### config.mk
export PLATFORM = ihp-sg13g2
export DESIGN_NAME = judge_display_sched
export DESIGN_NICKNAME = d
export VERILOG_FILES = /design/src/rtl/judge_display_sched_pkg.sv /design/src/rtl/judge_display_sched_rr_arbiter.sv /design/src/rtl/judge_display_sched.sv
export SDC_FILE = /design/constraint.sdc
export NUM_CORES = 1
export LEC_CHECK = 0
export BUFFER_PORTS_ARGS = -buffer_cell sg13g2_buf_2
export CAP_MARGIN = 10
export CORE_MARGIN = 20
export CORE_UTILIZATION = 46
export DETAILED_ROUTE_END_ITERATION = 8
export GPL_ROUTABILITY_DRIVEN = 0
export HOLD_SLACK_MARGIN = 0.15
export SKIP_LAST_GASP = 1
export SLEW_MARGIN = 10
export SYNTH_ARGS = -nofsm -noshare
export SYNTH_HDL_FRONTEND = slang
export SYNTH_SLANG_ARGS = --single-unit
### constraint.sdc
create_clock -name i_clk -period 2.7 [get_ports i_clk]
set_clock_uncertainty 0.05 [all_clocks]
set_input_delay 0.27 -clock i_clk [delete_from_list [all_inputs] [get_ports i_clk]]
set_output_delay 0.27 -clock i_clk [all_outputs]
set_load 0.01 [all_outputs]
### src/rtl/judge_display_sched_pkg.sv
// Shared definitions for the judge display path.
// Holds the 2-bit judge encoding (shared with the display decoder and the
// judge generators) and the scheduler FSM state encoding.
package judge_display_sched_pkg;

    typedef logic [1:0] judge_t;

    localparam judge_t JUDGE_IDLE    = 2'b00;
    localparam judge_t JUDGE_MISS    = 2'b01;
    localparam judge_t JUDGE_NORMAL  = 2'b10;
    localparam judge_t JUDGE_PERFECT = 2'b11;

    typedef enum logic [1:0] {
        ST_IDLE = 2'd0,
        ST_SHOW = 2'd1,
        ST_GAP  = 2'd2
    } sched_state_e;

    function automatic int max_int(input int a, input int b);
        return (a > b) ? a : b;
    endfunction

endpackage

### src/rtl/judge_display_sched_rr_arbiter.sv
// Combinational round-robin arbiter.
// Searches the request vector upward from i_ptr, wrapping past the top lane,
// and reports the first requesting lane. The pointer register is owned by
// the caller.
// Ports:
//   i_req      per-lane request vector
//   i_ptr      lane index where the search starts
//   o_gnt_vld  at least one request is present
//   o_gnt_idx  granted lane index (0 when o_gnt_vld is low)
module judge_display_sched_rr_arbiter #(
    parameter int N_LANES = 4,
    parameter int LANE_W  = $clog2(N_LANES)
) (
    input  logic [N_LANES-1:0] i_req,
    input  logic [LANE_W-1:0]  i_ptr,
    output logic               o_gnt_vld,
    output logic [LANE_W-1:0]  o_gnt_idx
);

    int                idx;
    logic [LANE_W-1:0] idx_w;

    always_comb begin
        o_gnt_vld = 1'b0;
        o_gnt_idx = '0;
        idx       = 0;
        idx_w     = '0;
        for (int i = 0; i < N_LANES; i++) begin
            // Wrap by subtraction so N_LANES need not be a power of two.
            idx = int'(i_ptr) + i;
            if (idx >= N_LANES) begin
                idx = idx - N_LANES;
            end
            idx_w = LANE_W'(idx);
            if (!o_gnt_vld && i_req[idx_w]) begin
                o_gnt_vld = 1'b1;
                o_gnt_idx = idx_w;
            end
        end
    end

endmodule

### src/rtl/judge_display_sched.sv
// Schedules per-lane judge events onto the single shared judge display.
// Each lane keeps one pending slot holding its latest event. Slots are
// granted round-robin; a granted judge is shown for HOLD_CYCLES cycles,
// followed by GAP_CYCLES blank cycles (none when GAP_CYCLES is 0).
// Ports:
//   i_clk        system clock
//   i_rst_n      asynchronous active-low reset
//   i_clear      synchronous clear of slots, pointer, timer and display
//   i_judge_vld  per-lane one-cycle event strobe
//   i_judge      per-lane judge codes, lane k at [2k+1:2k]
//   o_judge      judge code to the display decoder, 00 when blank
//   o_lane       lane currently shown, 0 when not showing
//   o_busy       high while showing or in the blank gap
//   o_drop       one-cycle pulse when a pending unshown event was overwritten
module judge_display_sched
    import judge_display_sched_pkg::*;
#(
    parameter int N_LANES     = 4,
    parameter int HOLD_CYCLES = 25_000_000,
    parameter int GAP_CYCLES  = 2_500_000,
    localparam int LANE_W     = $clog2(N_LANES),
    localparam int CNT_W      = $clog2(max_int(HOLD_CYCLES, GAP_CYCLES) + 1)
) (
    input  logic                   i_clk,
    input  logic                   i_rst_n,
    input  logic                   i_clear,
    input  logic [N_LANES-1:0]     i_judge_vld,
    input  logic [2*N_LANES-1:0]   i_judge,
    output logic [1:0]             o_judge,
    output logic [LANE_W-1:0]      o_lane,
    output logic                   o_busy,
    output logic                   o_drop
);

    sched_state_e              state_q, state_d;
    logic [CNT_W-1:0]          timer_q, timer_d;
    logic [LANE_W-1:0]         ptr_q, ptr_d;
    logic [N_LANES-1:0]        slot_vld_q, slot_vld_d;
    logic [N_LANES-1:0][1:0]   slot_code_q, slot_code_d;
    judge_t                    judge_q, judge_d;
    logic [LANE_W-1:0]         lane_q, lane_d;
    logic                      busy_q, busy_d;
    logic                      drop_q, drop_d;

    logic                      gnt_vld;
    logic [LANE_W-1:0]         gnt_idx;
    logic                      do_grant;

    judge_display_sched_rr_arbiter #(
        .N_LANES (N_LANES),
        .LANE_W  (LANE_W)
    ) u_arb (
        .i_req     (slot_vld_q),
        .i_ptr     (ptr_q),
        .o_gnt_vld (gnt_vld),
        .o_gnt_idx (gnt_idx)
    );

    always_comb begin
        state_d     = state_q;
        timer_d     = timer_q;
        ptr_d       = ptr_q;
        slot_vld_d  = slot_vld_q;
        slot_code_d = slot_code_q;
        judge_d     = judge_q;
        lane_d      = lane_q;
        drop_d      = 1'b0;
        do_grant    = 1'b0;

        case (state_q)
            ST_IDLE: begin
                if (gnt_vld) begin
                    do_grant = 1'b1;
                end
            end
            ST_SHOW: begin
                if (timer_q == '0) begin
                    if (GAP_CYCLES > 0) begin
                        judge_d = JUDGE_IDLE;
                        lane_d  = '0;
                        timer_d = CNT_W'(GAP_CYCLES - 1);
                        state_d = ST_GAP;
                    end else if (gnt_vld) begin
                        // Back-to-back mode: hand the display straight over.
                        do_grant = 1'b1;
                    end else begin
                        judge_d = JUDGE_IDLE;
                        lane_d  = '0;
                        state_d = ST_IDLE;
                    end
                end else begin
                    timer_d = timer_q - CNT_W'(1);
                end
            end
            ST_GAP: begin
                if (timer_q == '0) begin
                    if (gnt_vld) begin
                        do_grant = 1'b1;
                    end else begin
                        state_d = ST_IDLE;
                    end
                end else begin
                    timer_d = timer_q - CNT_W'(1);
                end
            end
            default: begin
                state_d = ST_IDLE;
            end
        endcase

        if (do_grant) begin
            judge_d = slot_code_q[gnt_idx];
            lane_d  = gnt_idx;
            ptr_d   = (gnt_idx == LANE_W'(N_LANES - 1)) ? '0 : gnt_idx + 1'b1;
            timer_d = CNT_W'(HOLD_CYCLES - 1);
            state_d = ST_SHOW;
        end

        // The granted slot is freed first, so a new event on the lane being
        // granted lands in an empty slot and does not count as a drop.
        for (int k = 0; k < N_LANES; k++) begin
            if (do_grant && (gnt_idx == LANE_W'(k))) begin
                slot_vld_d[k] = 1'b0;
            end
            if (i_judge_vld[k] && (i_judge[2*k +: 2] != JUDGE_IDLE)) begin
                if (slot_vld_d[k]) begin
                    drop_d = 1'b1;
                end
                slot_vld_d[k]  = 1'b1;
                slot_code_d[k] = i_judge[2*k +: 2];
            end
        end

        if (i_clear) begin
            state_d     = ST_IDLE;
            timer_d     = '0;
            ptr_d       = '0;
            slot_vld_d  = '0;
            slot_code_d = '0;
            judge_d     = JUDGE_IDLE;
            lane_d      = '0;
            drop_d      = 1'b0;
        end

        busy_d = (state_d != ST_IDLE);
    end

    always_ff @(posedge i_clk or negedge i_rst_n) begin
        if (!i_rst_n) begin
            state_q     <= ST_IDLE;
            timer_q     <= '0;
            ptr_q       <= '0;
            slot_vld_q  <= '0;
            slot_code_q <= '0;
            judge_q     <= JUDGE_IDLE;
            lane_q      <= '0;
            busy_q      <= 1'b0;
            drop_q      <= 1'b0;
        end else begin
            state_q     <= state_d;
            timer_q     <= timer_d;
            ptr_q       <= ptr_d;
            slot_vld_q  <= slot_vld_d;
            slot_code_q <= slot_code_d;
            judge_q     <= judge_d;
            lane_q      <= lane_d;
            busy_q      <= busy_d;
            drop_q      <= drop_d;
        end
    end

    assign o_judge = judge_q;
    assign o_lane  = lane_q;
    assign o_busy  = busy_q;
    assign o_drop  = drop_q;

endmodule

### ihp-sg13g2_excerpts/config.mk
# Some lines of ihp-sg13g2/config.mk
# The design's config.mk overrides what is set with ?=.
export DONT_USE_CELLS += \
sg13g2_lgcp_1 \
sg13g2_sighold \
sg13g2_slgcp_1 \
sg13g2_dfrbp_2
export IO_PLACER_V ?= Metal2
export IO_PLACER_H ?= Metal3
export MIN_ROUTING_LAYER    ?= Metal2
export MAX_ROUTING_LAYER    ?= Metal5
### ihp-sg13g2_excerpts/tech.lef
# Some lines of ihp-sg13g2/lef/sg13g2_tech.lef
LAYER Metal2
  TYPE ROUTING ;
  DIRECTION VERTICAL ;
  PITCH 0.48 ;
  WIDTH 0.20 ;
END Metal2
LAYER Metal3
  TYPE ROUTING ;
  DIRECTION HORIZONTAL ;
  PITCH 0.42 ;
  WIDTH 0.20 ;
END Metal3
LAYER Metal4
  TYPE ROUTING ;
  DIRECTION VERTICAL ;
  PITCH 0.48 ;
  WIDTH 0.20 ;
END Metal4
LAYER Metal5
  TYPE ROUTING ;
  DIRECTION HORIZONTAL ;
  PITCH 0.42 ;
  WIDTH 0.20 ;
END Metal5
# Some lines of ihp-sg13g2/lef/sg13g2_stdcell.lef
SITE CoreSite
  CLASS CORE ;
  SIZE 0.48 BY 3.78 ;
END CoreSite
### ihp-sg13g2_excerpts/setRC.tcl
# Some lines of ihp-sg13g2/setRC.tcl
# kohm/um and pF/um, for estimates until the routed wires are extracted.
set_layer_rc -layer Metal2 -resistance 2.53519E-03 -capacitance 1.69121E-04
set_layer_rc -layer Metal3 -resistance 1.54329E-03 -capacitance 1.82832E-04
set_layer_rc -layer Metal4 -resistance 6.31424E-04 -capacitance 1.66454E-04
set_layer_rc -layer Metal5 -resistance 6.84051E-04 -capacitance 8.57431E-05
set_wire_rc -signal -resistance 2.07259E-03 -capacitance 1.73072E-04
set_wire_rc -clock -resistance 2.48603E-03 -capacitance 1.44812E-04
### ihp-sg13g2_excerpts/cells.lib
/* Excerpt of the cell library that the flow read, with its values unchanged. Cells: for some kinds
   of gate, the type with the most total area after synthesis of the first run. Some cells of the
   worst setup path after layout of the first run are included. Some of that path's arcs have their
   delay table, with only the index points near the path's slews and loads. Of an arc's conditions,
   only those that set its delay on the path are kept. Further tables are examples, with their first
   few index points only. Everything else is left out. */
/* ihp-sg13g2/lib/sg13g2_stdcell_typ_1p20V_25C.lib */
library (sg13g2_stdcell_typ_1p20V_25C) {
  delay_model : table_lookup;
  capacitive_load_unit (1,pf);
  leakage_power_unit : "1pW";
  time_unit : "1ns";
  voltage_unit : "1V";
  input_threshold_pct_fall : 50;
  input_threshold_pct_rise : 50;
  nom_temperature : 25;
  nom_voltage : 1.2;
  output_threshold_pct_fall : 50;
  output_threshold_pct_rise : 50;
  slew_lower_threshold_pct_fall : 20;
  slew_lower_threshold_pct_rise : 20;
  slew_upper_threshold_pct_fall : 80;
  slew_upper_threshold_pct_rise : 80;
  operating_conditions (sg13g2_stdcell_typ_1p20V_25C) {
    process : 1;
    temperature : 25;
    voltage : 1.2;
  }
  power_lut_template (POWER_7x7ds1) {
    variable_1 : input_transition_time;
    variable_2 : total_output_net_capacitance;
  }
  lu_table_template (TIMING_DELAY_7x7ds1) {
    variable_1 : input_net_transition;
    variable_2 : total_output_net_capacitance;
  }
  power_lut_template (passive_POWER_7x1ds1) {
    variable_1 : input_transition_time;
  }
  cell (sg13g2_a21oi_1) {
    area : 9.072;
    cell_leakage_power : 114.477;
    pin (Y) {
      direction : "output";
      function : "!((A1*A2)+B1)";
      timing () {
        related_pin : "A1";
        timing_sense : negative_unate;
        timing_type : combinational;
        cell_rise (TIMING_DELAY_7x7ds1) {
          index_1 ("0.0186, 0.0966, 0.174");
          index_2 ("0.001, 0.0234");
          values ( \
            "0.0469102, 0.178703", \
            "0.0726478, 0.211162", \
            "0.0867366, 0.238452" \
          );
        }
      }
    }
    pin (A1) {
      direction : "input";
      capacitance : 0.00301392;
    }
    pin (A2) {
      direction : "input";
      capacitance : 0.00304949;
    }
    pin (B1) {
      direction : "input";
      capacitance : 0.00287829;
    }
  }
  cell (sg13g2_buf_1) {
    area : 7.2576;
    pin (X) {
      direction : "output";
      function : "A";
      timing () {
        related_pin : "A";
        timing_sense : positive_unate;
        timing_type : combinational;
        cell_rise (TIMING_DELAY_7x7ds1) {
          index_1 ("0.0966, 0.174, 0.3294, 0.6408");
          index_2 ("0.0234, 0.039, 0.0648");
          values ( \
            "0.149228, 0.192875, 0.26469", \
            "0.170779, 0.214343, 0.286279", \
            "0.202704, 0.246186, 0.317797", \
            "0.249008, 0.292117, 0.363637" \
          );
        }
      }
    }
    pin (A) {
      direction : "input";
      capacitance : 0.00226339;
    }
  }
  cell (sg13g2_dfrbpq_1) {
    area : 48.9888;
    cell_leakage_power : 510.516;
    pin (Q) {
      direction : "output";
      function : "IQ";
      timing () {
        related_pin : "CLK";
        timing_sense : non_unate;
        timing_type : rising_edge;
        cell_fall (TIMING_DELAY_7x7ds1) {
          index_1 ("0.0186, 0.0966, 0.174");
          index_2 ("0.001, 0.0234, 0.039");
          values ( \
            "0.154285, 0.209118, 0.243731", \
            "0.191894, 0.246853, 0.281603", \
            "0.217177, 0.272107, 0.306819" \
          );
        }
      }
    }
    pin (CLK) {
      direction : "input";
      capacitance : 0.00276968;
      internal_power () {
        rise_power (passive_POWER_7x1ds1) {
          index_1 ("0.0186, 0.0966");
          values ( \
            "0.0110468, 0.0106605" \
          );
        }
      }
    }
    pin (D) {
      direction : "input";
      capacitance : 0.00141962;
    }
    pin (RESET_B) {
      direction : "input";
      capacitance : 0.00508666;
    }
    ff (IQ,IQN) {
      clear : "RESET_B'";
      clocked_on : "CLK";
      next_state : "D";
    }
  }
  cell (sg13g2_nand2_1) {
    area : 7.2576;
    cell_leakage_power : 81.2456;
    pin (Y) {
      direction : "output";
      function : "!(A*B)";
    }
    pin (A) {
      direction : "input";
      capacitance : 0.00288593;
    }
    pin (B) {
      direction : "input";
      capacitance : 0.00297812;
    }
  }
  cell (sg13g2_nor2_1) {
    area : 7.2576;
    cell_leakage_power : 82.9235;
    pin (Y) {
      direction : "output";
      function : "!(A+B)";
    }
    pin (A) {
      direction : "input";
      capacitance : 0.00304068;
    }
    pin (B) {
      direction : "input";
      capacitance : 0.00291906;
    }
  }
  cell (sg13g2_o21ai_1) {
    area : 9.072;
    cell_leakage_power : 126.64;
    pin (Y) {
      direction : "output";
      function : "!((A1+A2)*B1)";
      timing () {
        related_pin : "A1";
        timing_sense : negative_unate;
        timing_type : combinational;
        cell_fall (TIMING_DELAY_7x7ds1) {
          index_1 ("0.174, 0.3294");
          index_2 ("0.001, 0.0234");
          values ( \
            "0.089886, 0.206298", \
            "0.11147, 0.254549" \
          );
        }
      }
      timing () {
        related_pin : "B1";
        timing_sense : negative_unate;
        timing_type : combinational;
        when : "(!A1 * A2)";
        cell_rise (TIMING_DELAY_7x7ds1) {
          index_1 ("0.0186, 0.0966, 0.174");
          index_2 ("0.001, 0.0234, 0.039");
          values ( \
            "0.0262113, 0.103863, 0.156151", \
            "0.049992, 0.147256, 0.200681", \
            "0.0625123, 0.18345, 0.241251" \
          );
        }
      }
      internal_power () {
        related_pin : "B1";
        rise_power (POWER_7x7ds1) {
          index_1 ("0.0186, 0.0966");
          index_2 ("0.001, 0.0234, 0.039");
          values ( \
            "0.00172614, 0.00224959, 0.00224182", \
            "0.00156982, 0.00200902, 0.00204874" \
          );
        }
      }
    }
    pin (A1) {
      direction : "input";
      capacitance : 0.00337155;
    }
    pin (A2) {
      direction : "input";
      capacitance : 0.0033406;
    }
    pin (B1) {
      direction : "input";
      capacitance : 0.00320963;
    }
  }
  cell (sg13g2_or4_1) {
    area : 14.5152;
    pin (X) {
      direction : "output";
      function : "(A+B+C+D)";
      timing () {
        related_pin : "B";
        timing_sense : positive_unate;
        timing_type : combinational;
        cell_fall (TIMING_DELAY_7x7ds1) {
          index_1 ("0.0966, 0.174, 0.3294");
          index_2 ("0.001, 0.0234");
          values ( \
            "0.207851, 0.294941", \
            "0.227657, 0.315357", \
            "0.258387, 0.349032" \
          );
        }
      }
      timing () {
        related_pin : "D";
        timing_sense : positive_unate;
        timing_type : combinational;
        cell_fall (TIMING_DELAY_7x7ds1) {
          index_1 ("0.0186, 0.0966, 0.174");
          index_2 ("0.0234, 0.039, 0.0648");
          values ( \
            "0.227439, 0.269335, 0.331066", \
            "0.253652, 0.295168, 0.357419", \
            "0.278023, 0.319844, 0.382225" \
          );
        }
      }
    }
    pin (A) {
      direction : "input";
      capacitance : 0.00258785;
    }
    pin (B) {
      direction : "input";
      capacitance : 0.00249715;
    }
    pin (C) {
      direction : "input";
      capacitance : 0.00246439;
    }
    pin (D) {
      direction : "input";
      capacitance : 0.00238229;
    }
  }
}
### Cells and area after synthesis of the first run, for the excerpt's cell types

Instances and area:

| cell type | number | area (um2) |
|---|---|---|
| dfrbpq_1 | 47 | 2,302.5 |
| o21ai_1 | 41 | 372.0 |
| nand2_1 | 43 | 312.1 |
| a21oi_1 | 31 | 281.2 |
| nor2_1 | 27 | 196.0 |
| or4_1 | 8 | 116.1 |
| buf_1 | 12 | 87.1 |
| types not in the excerpt (24) | 133 | 1,511.3 |
| total | 342 | 5,178.2 |

### Slew, load and delay along the final worst setup path of the first run

Loads are pin plus wire capacitance. Wire resistance can move a delay away from a plain table lookup.

| start of the path | value |
|---|---|
| path type | reg2reg |
| clock arrival at the launching flip-flop | 0.2335 ns |

Arcs:

| cell type | pins | edges | input wire delay (ns) | input transition (ns) | fanout | output load (pF) | arc delay (ns) |
|---|---|---|---|---|---|---|---|
| dfrbpq_1 | CLK -> Q | rise -> fall | 0.0000 | 0.0468 | 4 | 0.0155 | 0.2034 |
| or3_1 | B -> X | fall -> fall | 0.0001 | 0.0556 | 8 | 0.0357 | 0.2461 |
| or4_1 | D -> X | fall -> fall | 0.0005 | 0.1284 | 7 | 0.0336 | 0.2905 |
| or4_1 | B -> X | fall -> fall | 0.0003 | 0.1338 | 2 | 0.0076 | 0.2431 |
| a21oi_1 | A1 -> Y | fall -> rise | 0.0000 | 0.0552 | 5 | 0.0231 | 0.1922 |
| buf_1 | A -> X | rise -> rise | 0.0000 | 0.2301 | 8 | 0.0453 | 0.2430 |
| o21ai_1 | A1 -> Y | rise -> fall | 0.0007 | 0.1900 | 1 | 0.0042 | 0.1090 |
| o21ai_1 | B1 -> Y | fall -> rise | 0.0000 | 0.0627 | 1 | 0.0055 | 0.0576 |

| end of the path | value |
|---|---|
| data arrival time | 1.8204 ns |
| data required time | 2.7467 ns |
| setup slack | 0.9263 ns |

==> results of run 1 <==
## cell families after synthesis
group,Yosys count,share of synthesized area (%)
and+or+nand+nor,168,30.3
buffers and inverters,26,3.89
muxes,3,1.82
DFF,47,44.5
AOI/OAI and AO/OA,89,17.0
xor gates and xnor gates,9,2.52
## power by group through the flow
| stage | combinational, W | sequential (W) | clock, W |
|---|---|---|---|
| final | 0.000324 | 0.00109 | 0.000278 |
| after CTS | 0.000322 | 0.00109 | 0.000291 |
| after global placement | 0.000318 | 0.00110 | 0 |
| after detailed placement | 0.000320 | 0.00110 | 0 |
| after floorplan | 0.000245 | 0.00109 | 0 |
| after global routing | 0.000358 | 0.00109 | 0.000315 |
## layer usage
layer	vias to the layer above	part of all wire [%]	track usage, %	wire, um
Metal3	77	46	10.8	4540
Metal2	1158	48	15.5	4710
Metal1	1316	-	-	-
Metal5	-	0.18	0	18
Metal4	2	5.3	0	521
## metrics by stage
stage                     std cells  setup WS, ns  instance area [um2]
after floorplan                 342          1.27                 5180
after global placement          364         0.993                 5350
after detailed placement        364         0.956                 5350
after CTS                       374         0.939                 5480
after global routing            374         0.803                 5480
final                           374         0.926                 5480
## flip-flops by register name, summed over array words and instances, names as in the netlist
register and count:
state_q 2, o_lane 2, o_drop 1, timer_q 25, o_busy 1, o_judge 2
slot_vld_q 4, ptr_q 2, slot_code_q 8
## worst max-delay path, stage by stage, from the launching register on
cell,delay [ns]
dfrbpq_1,0.20
or3_1,0.25
or4_1,0.29
or4_1,0.24
a21oi_1,0.19
buf_1,0.24
o21ai_1,0.11
o21ai_1,0.06
## cells in the final DEF (no fill, tap or decap)
cell type / n
dfrbpq_1: 47
nand2_1: 43
o21ai_1: 41
a21oi_1: 31
nor2_1: 27
buf_2: 20
buf_1: 20
nor3_1: 18
and2_1: 12
or2_1: 10
nand3_1: 10
inv_1: 9
buf_4: 9
or4_1: 8
nor4_1: 8
nor2b_1: 8
xnor2_1: 7
a221oi_1: 6
nor4_2: 5
and3_1: 5
a21o_1: 5
nand2b_1: 5
nand3b_1: 4
or3_1: 3
a22oi_1: 3
a21oi_2: 3
mux4_1: 2
xor2_1: 2
and4_1: 1
nand4_1: 1
mux2_1: 1
## path summary, 6_finish.rpt
kind                                        to  slack (ns)  cells past startpoint
worst max-delay path                timer_q[6]        0.93                      7
worst min-delay path            slot_code_q[5]        0.18                      3
max in group asynchronous          timer_q[24]        1.66                      4
worst max register to register      timer_q[6]        0.93                      7
worst min register to register  slot_code_q[0]        0.25                      2
min in group asynchronous           timer_q[3]        0.22                      1
## area by class of cell
cell class | instances | area, um2 | area share, %
Clock inverter | 1 | 5.44 | 0.0993
Multi-Input combinational cell | 269 | 2670 | 48.8
Inverter | 8 | 43.5 | 0.794
Sequential cell | 47 | 2300 | 42.0
Clock buffer | 9 | 131 | 2.38
Timing Repair Buffer | 40 | 327 | 5.96
==> flow_summary.json, run 1 <==
{
  "area_growth_pct": 5.89,
  "portBuffers": 20,
  "yosys.area.top_type_share_pct": 44.5,
  "finalWirelength_um": 9790,
  "peakVddDrop_v": 0.00391,
  "synthTopCellsByArea": "dfrbpq_1 (44%), o21ai_1 (7.2%), nand2_1 (6.0%), a21oi_1 (5.4%), nor2_1 (3.8%)",
  "cts.sinks": 47,
  "utilization_pct": 50.9,
  "grt_max_degree": 9,
  "grtUsageTotal_pct": 6.45,
  "grt_pass1_wl_um": 15800,
  "power_w": 0.00169,
  "post_cts_resize_count": 0,
  "overflow": 0,
  "worstHoldStart": "i_judge[5]",
  "synth_area_leader_cell": "dfrbpq_1",
  "powerDensity_nw_per_um2": 308,
  "drive_gt1_share_pct": 9.89,
  "numCtsBuffers": 9,
  "die_x_um": 146,
  "maxClockFrequency_ghz": 0.564,
  "cts_tree": "built",
  "post-cts-setup-buffers": 0,
  "die_y_um": 146,
  "grt_pass1_vias": 2594,
  "slew_viol_final": 0,
  "drc": 0,
  "diodes": 0,
  "synth_warnings": 1,
  "power.switching_w": 0.000398,
  "dr.pass1.iters": 4,
  "die_area_um2": 21300,
  "min_period_ns": 1.77,
  "setup-violations-final": 0,
  "relSlewSlack_pct": 84.1,
  "coreArea_um2": 10800,
  "clockBufferDepth": 2,
  "h-tree-depth": 3,
  "tapCellCount": 0,
  "synth_cell_types": 31,
  "num_rows": 27,
  "synthesis.area_um2": 5180,
  "path_class": "reg -> reg",
  "endpoint_kind": "flip-flop",
  "ys_seq_area_share_pct": 44.5,
  "drv_fanout": 0,
  "finalHoldViolCount": 0,
  "root_buffer": "buf_4",
  "syn_avg_cell_area_um2": 15.1,
  "worstSetupStartpoint": "timer_q[0]",
  "yosys_register_bits": 47,
  "combPwrFrac_pct": 19.2,
  "intPower_w": 0.00129,
  "switching_share_pct": 23.6,
  "pwr-share-seq_pct": 64.4,
  "ant_nets": 0,
  "r2r-start": "timer_q[0]",
  "syn-num-nets": 357,
  "cp-start-kind": "flip-flop",
  "ys.flop_type": "dfrbpq_1",
  "viasPerCell": 6.83,
  "critPathArrivalTime_ns": 1.82,
  "wl_per_cell_um": 26.2,
  "place.detailed.hpwl_um": 7690,
  "dr.first_iter.drc_count": 115,
  "nFillCells": 634,
  "p_leak_nw": 352,
  "clock_latency_ns": 0.23,
  "worst_pin_slew_ns": 0.399,
  "grt_setup_unrepaired": "false",
  "path_clk_slew_ns": 0.05,
  "start_util_pct": 48.0,
  "outcome": "completed",
  "hold_buffers": 0,
  "grt_antenna_before_repair": 0,
  "fin_hold_ws_ns": 0.179,
  "io_pins": 21,
  "hold_path_class": "in -> reg",
  "clockPowerShare_pct": 16.5,
  "required_ns": 2.75,
  "num-nets-final": 390,
  "setup_tns_ns": 0,
  "drv_cap": 0,
  "synth_common_cells": "dfrbpq_1 (47), nand2_1 (43), o21ai_1 (41)",
  "synth_most_common_cell": "dfrbpq_1",
  "vias": 2553,
  "cp_max_fo": 8,
  "min_period_over_period_pct": 65.7,
  "synth_cells": 342
}
Power figures use the tool's default switching activity.
==> inputs of run 2 (changes only) <==
Clock period 2.7 ns to 1.7 ns, I/O delays scaled along.
==> flow_summary.json, run 2 (same netlist as run 1, synthesis figures left out) <==
{
  "setup-violations-final": 0,
  "p_leak_nw": 324,
  "cts_tree": "built",
  "io_pins": 21,
  "area_growth_pct": 16.7,
  "h-tree-depth": 3,
  "power_w": 0.00276,
  "overflow": 0,
  "relSlewSlack_pct": 84.1,
  "start_util_pct": 48.0,
  "grt_setup_unrepaired": "true",
  "viasPerCell": 6.67,
  "dr.pass1.iters": 4,
  "drive_gt1_share_pct": 9.79,
  "worst_path_dominant_cell_family": "simple AND/OR/NAND/NOR gates",
  "min_period_ns": 1.64,
  "layout.area.seq_um2": 2300,
  "grt_pass1_vias": 2831,
  "coreArea_um2": 10800,
  "finalHoldViolCount": 0,
  "maxClockFrequency_ghz": 0.610,
  "cts.sinks": 47,
  "top_regs": "timer_q: 25 flops, slot_code_q: 8 flops, slot_vld_q: 4 flops",
  "outcome": "completed",
  "critPathArrivalTime_ns": 1.69,
  "grt_pass1_wl_um": 17400,
  "power.switching_w": 0.000655,
  "cp-start-kind": "flip-flop",
  "powerDensity_nw_per_um2": 456,
  "clockBufferDepth": 2,
  "wl_per_cell_um": 26.2,
  "nFillCells": 614,
  "die_y_um": 146,
  "peakVddDrop_v": 0.00758,
  "place.detailed.hpwl_um": 8230,
  "clock_latency_ns": 0.24,
  "hold_path_class": "in -> reg",
  "die_area_um2": 21300,
  "cp_slowest_stage_delay_ns": 0.29,
  "die_x_um": 146,
  "grt_antenna_before_repair": 0,
  "dr.first_iter.drc_count": 155,
  "num_rows": 27,
  "worst_pin_slew_ns": 0.398,
  "cp_max_fo": 7,
  "finalWirelength_um": 11000,
  "path_clk_slew_ns": 0.05,
  "largest_reg_flops": 25,
  "path_class": "reg -> reg",
  "slew_viol_final": 0,
  "grtUsageTotal_pct": 7.11,
  "cp_cell_sequence": "or3_1 > or4_1 > buf_4 > nor4_2 > buf_1 > nor4_1 > xnor2_1 > nor2_1",
  "multiInputGateArea_um2": 2670,
  "utilization_pct": 56.1,
  "diodes": 0,
  "pwr-share-seq_pct": 62.4,
  "layout_commonest_cell": "dfrbpq_1",
  "drv_cap": 0,
  "numCtsBuffers": 9,
  "tapCellCount": 0,
  "endpoint_kind": "flip-flop",
  "r2r_slack_ns": 0.06,
  "switching_share_pct": 23.8,
  "drc": 0,
  "clockPowerShare_pct": 16.1,
  "crit_buf_inv": 2,
  "regMostFlops": "timer_q",
  "combPwrFrac_pct": 21.5,
  "vias": 2793,
  "intPower_w": 0.00210,
  "min_period_over_period_pct": 96.5,
  "final_cell_mix": "dfrbpq_1 (47), nand2_1 (43), o21ai_1 (41)",
  "cpMaxStageDelayCell": "nor4_2",
  "num-nets-final": 435,
  "required_ns": 1.75,
  "drv_fanout": 0,
  "ant_nets": 0,
  "grt_max_degree": 9,
  "root_buffer": "buf_4",
  "portBuffers": 20
}
run 2: changes by cell type in the layout (fill, tap and decap cells not counted):
cell	delta
buf_1	+17
buf_2	+2
buf_4	+2
dlygate4sd3_1	+24
run 2: power groups by stage:
stage	Clock, W	Sequential [W]	Combinational [W]
final	0.000445	0.00172	0.000593
after global routing	0.000496	0.00173	0.000651
after CTS	0.000459	0.00172	0.000576
after detailed placement	0	0.00174	0.000539
after global placement	0	0.00174	0.000535
after floorplan	0	0.00172	0.000389
run 2: area by class of cell:
cell class / count / area share, %
clock buffers: 9 / 2.16
flip-flops and latches: 47 / 38.1
repair buffers: 85 / 14.7
clock inverters: 1 / 0.0900
multi-input cells: 269 / 44.2
inverters: 8 / 0.720
run 2: repair_timing:
item,4_1_cts,5_1_grt
setup buffers,1,2
gates resized for setup,0,1
pin swaps,0,1
endpoints found under the hold margin,13,0
endpoints found under the setup margin,1,9
hold buffers,24,0
run 2: path summary, 6_finish.rpt:
check                               start              to  cells after the start
max                            timer_q[0]      timer_q[8]                      8
min                        i_judge_vld[2]   slot_vld_q[2]                      3
max reg2reg                    timer_q[0]      timer_q[8]                      8
min reg2reg                slot_code_q[3]  slot_code_q[3]                      2
max in group asynchronous         i_rst_n     timer_q[12]                      4
min in group asynchronous         i_rst_n  slot_code_q[6]                      2
run 2: stage by stage:
stage	cells	setup slack (ns)	hold slack, ns	area (um2)	setup TNS (ns)
2_1_floorplan	342	0.265	0.217	5180	0
3_3_place_gp	382	0.0586	0.242	5480	0
3_5_place_dp	382	0.0474	0.245	5480	0
4_1_cts	417	0.0682	0.157	6020	0
5_1_grt	419	-0.0238	0.166	6050	-0.0573
6_report	419	0.0598	0.168	6050	0
run 2: routing by layer:
layer	vias to the layer above	wire length, um	track usage (%)
Metal1	1402	-	-
Metal2	1311	5530	17.6
Metal3	80	4970	11.5
Metal4	0	473	0
Metal5	-	0	0
run 2: worst min-delay path: cells and delay by family:
family                 cells  cell delay [ns]
buffers and inverters      1             0.07
AO/OA/AOI/OAI              2             0.17
==> inputs of run 3 (changes only) <==
Settings changed: ABC_AREA set to 1, REMOVE_ABC_BUFFERS set to 1.
==> flow_summary.json, run 3 <==
{
  "cpMaxStageDelayCell": "dfrbpq_2",
  "coreArea_um2": 10100,
  "synth_area_leader_cell": "dfrbpq_1",
  "finalWirelength_um": 9920,
  "r2r_end": "ptr_q[1]",
  "vias": 2642,
  "drv_fanout": 0,
  "largest_reg_flops": 25,
  "cp-endpoint": "ptr_q[1]",
  "numCtsBuffers": 9,
  "num-nets-final": 469,
  "cp_cell_sequence": "nor2_2 > nand3_1 > nor3_2 > nand3_1 > nor3_2 > nand3_1 > nand2_2 > nand2_2 > buf_2 > nor2_2 > buf_2 > o21ai_1 > o21ai_1",
  "portBuffers": 20,
  "ys_seq_area_share_pct": 46.9,
  "die_area_um2": 20500,
  "yosys.area.top_type_share_pct": 46.9,
  "drc": 0,
  "regMostFlops": "timer_q",
  "clock_latency_ns": 0.23,
  "viasPerCell": 5.83,
  "drive_gt1_share_pct": 22.1,
  "grt_pass1_vias": 2609,
  "r2r_cells": 13,
  "syn_avg_cell_area_um2": 14.3,
  "maxClockFrequency_ghz": 0.592,
  "worst_pin_slew_ns": 0.240,
  "cp-start-kind": "flip-flop",
  "grt_setup_unrepaired": "true",
  "crit_path_frequent_cell": "nand3_1",
  "critPathArrivalTime_ns": 1.74,
  "grt_antenna_before_repair": 0,
  "layout.area.seq_um2": 2310,
  "area_growth_pct": 30.3,
  "placed_cell_area_um2": 5320,
  "finalHoldViolCount": 0,
  "pwr-share-seq_pct": 48.8,
  "final_cell_area_um2": 6390,
  "setup-violations-final": 0,
  "p_leak_nw": 277,
  "outcome": "completed",
  "intPower_w": 0.00289,
  "path_class": "reg -> reg",
  "top_regs": "timer_q: 25 flops, slot_code_q: 8 flops, slot_vld_q: 4 flops",
  "r2r_slack_ns": 0.01,
  "ys.flop_type": "dfrbpq_1",
  "die_x_um": 143,
  "relSlewSlack_pct": 90.4,
  "cp_slowest_stage_delay_ns": 0.19,
  "synthesis.area_um2": 4910,
  "powerDensity_nw_per_um2": 659,
  "crit_buf_inv": 2,
  "multiInputGateArea_um2": 2400,
  "num_rows": 26,
  "grt_max_degree": 9,
  "grtUsageTotal_pct": 6.84,
  "h-tree-depth": 3,
  "wl_per_cell_um": 21.9,
  "synth_cell_types": 27,
  "min_period_over_period_pct": 99.4,
  "ant_nets": 0,
  "worst_path_dominant_cell_family": "simple AND/OR/NAND/NOR gates",
  "clockBufferDepth": 2,
  "r2r-start": "timer_q[1]",
  "synthTopCellsByArea": "dfrbpq_1 (47%), nand2_1 (10%), a21oi_1 (8.3%), nor2_1 (5.3%), o21ai_1 (5.2%)",
  "start_util_pct": 48.6,
  "worstSetupStartpoint": "timer_q[1]",
  "hold_path_class": "in -> reg",
  "endpoint_kind": "flip-flop",
  "die_y_um": 143,
  "io_pins": 21,
  "required_ns": 1.75,
  "yosys_register_bits": 47,
  "cts_tree": "built",
  "switching_share_pct": 31.4,
  "cp.depth": 13,
  "grt_pass1_wl_um": 15500,
  "synth_cells": 343,
  "fin_hold_ws_ns": 0.213,
  "cp_max_fo": 4,
  "power.switching_w": 0.00132,
  "synth_most_common_cell": "nand2_1",
  "root_buffer": "buf_4",
  "slew_viol_final": 0,
  "clockPowerShare_pct": 10.2,
  "combPwrFrac_pct": 41.0,
  "synth_common_cells": "nand2_1 (69), dfrbpq_1 (47), a21oi_1 (45)",
  "path_clk_slew_ns": 0.05,
  "dr.first_iter.drc_count": 172,
  "min_period_ns": 1.69,
  "final_cell_mix": "nand2_1 (62), dfrbpq_1 (45), buf_1 (44)",
  "nFillCells": 517,
  "overflow": 0,
  "cts.sinks": 47,
  "dr.pass1.iters": 4,
  "synth_warnings": 1,
  "layout_commonest_cell": "nand2_1",
  "peakVddDrop_v": 0.00925,
  "drv_cap": 0,
  "diodes": 0,
  "place.detailed.hpwl_um": 6890,
  "tapCellCount": 0
}
-- run 3: changes by cell type after synthesis, sizes merged, moves of 10 or more --
cell / before / now
inv: 8 / 35
nor4: 13 / 3
a21oi: 34 / 53
nand3: 10 / 25
nor2: 27 / 39
and2: 12 / 1
nand2: 43 / 72
or2: 10 / 0
buf: 18 / 8
nor3: 18 / 5
o21ai: 41 / 28
-- run 3: kinds of logic (layout without fill, tap and decap cells) --
| logic type | Yosys count | after routing | share of synthesized area, % |
|---|---|---|---|
| and+or+nand+nor | 156 | 156 | 26.0 |
| DFF | 47 | 47 | 46.9 |
| xor gates and xnor gates | 13 | 13 | 3.85 |
| buffers and inverters | 43 | 153 | 6.73 |
| AOI/OAI and AO/OA | 84 | 84 | 16.5 |
-- run 3: timing repair --
action	in CTS	in global routing
gates resized for setup	4	56
hold buffers	26	0
hold endpoints to repair	13	0
pin swaps	0	20
setup buffers	7	14
setup endpoints to repair	20	36
-- run 3: how the worst min path moves through the flow --
| stage | from | end | slack [ns] | cells after the start |
|---|---|---|---|---|
| floorplan | i_clear | slot_code_q[0] | 0.17 | 1 |
| global placement | o_lane[0] | o_lane[0] | 0.24 | 2 |
| detailed placement | slot_code_q[2] | slot_code_q[2] | 0.24 | 2 |
| CTS | i_judge_vld[1] | slot_vld_q[1] | 0.18 | 5 |
| global route | i_judge_vld[3] | slot_vld_q[3] | 0.22 | 5 |
| finish | i_judge_vld[3] | slot_vld_q[3] | 0.21 | 5 |
-- run 3: area by class of cell --
class                   instances  area share (%)
multi-input cells             253            37.6
inverters                      35            3.38
repair buffers                108            20.8
clock buffers                   9            2.04
clock inverters                 1          0.0852
flip-flops and latches         47            36.1
-- run 3: power groups by stage --
| stage | clock network, W | logic (W) | registers [W] |
|---|---|---|---|
| global placement | 0 | 0.00126 | 0.00207 |
| CTS | 0.000446 | 0.00140 | 0.00205 |
| detailed placement | 0 | 0.00129 | 0.00207 |
| global route | 0.000492 | 0.00190 | 0.00208 |
| finish | 0.000430 | 0.00173 | 0.00205 |
| floorplan | 0 | 0.000856 | 0.00205 |
-- run 3: routing by layer --
metal   routed length [um]  track usage (%)  vias to the layer above
Metal5                  29                0                        -
Metal4                 352                0                        2
Metal3                4480             11.5                       55
Metal2                5060             16.4                     1190
Metal1                   -                -                     1395
-- run 3: worst reg2reg max path, stage by stage, from the launching register on --
cell      delay (ns)
dfrbpq_2        0.19
nor2_2          0.08
nand3_1         0.12
nor3_2          0.11
nand3_1         0.15
nor3_2          0.11
nand3_1         0.12
nand2_2         0.07
nand2_2         0.08
buf_2           0.10
nor2_2          0.13
buf_2           0.13
o21ai_1         0.08
o21ai_1         0.05
-- run 3: stage by stage --
stage,TNS (ns),utilization (%),std cells,power (W),setup slack [ns]
3_5_place_dp,-0.320,52.7,398,0.00336,-0.0424
3_3_place_gp,-0.169,52.7,398,0.00333,-0.0280
6_report,0,63.3,453,0.00421,0.0100
4_1_cts,-0.00709,59.1,441,0.00389,-0.00709
2_1_floorplan,-7.73,-,335,0.00290,-0.383
5_1_grt,-2.43,63.3,453,0.00447,-0.116
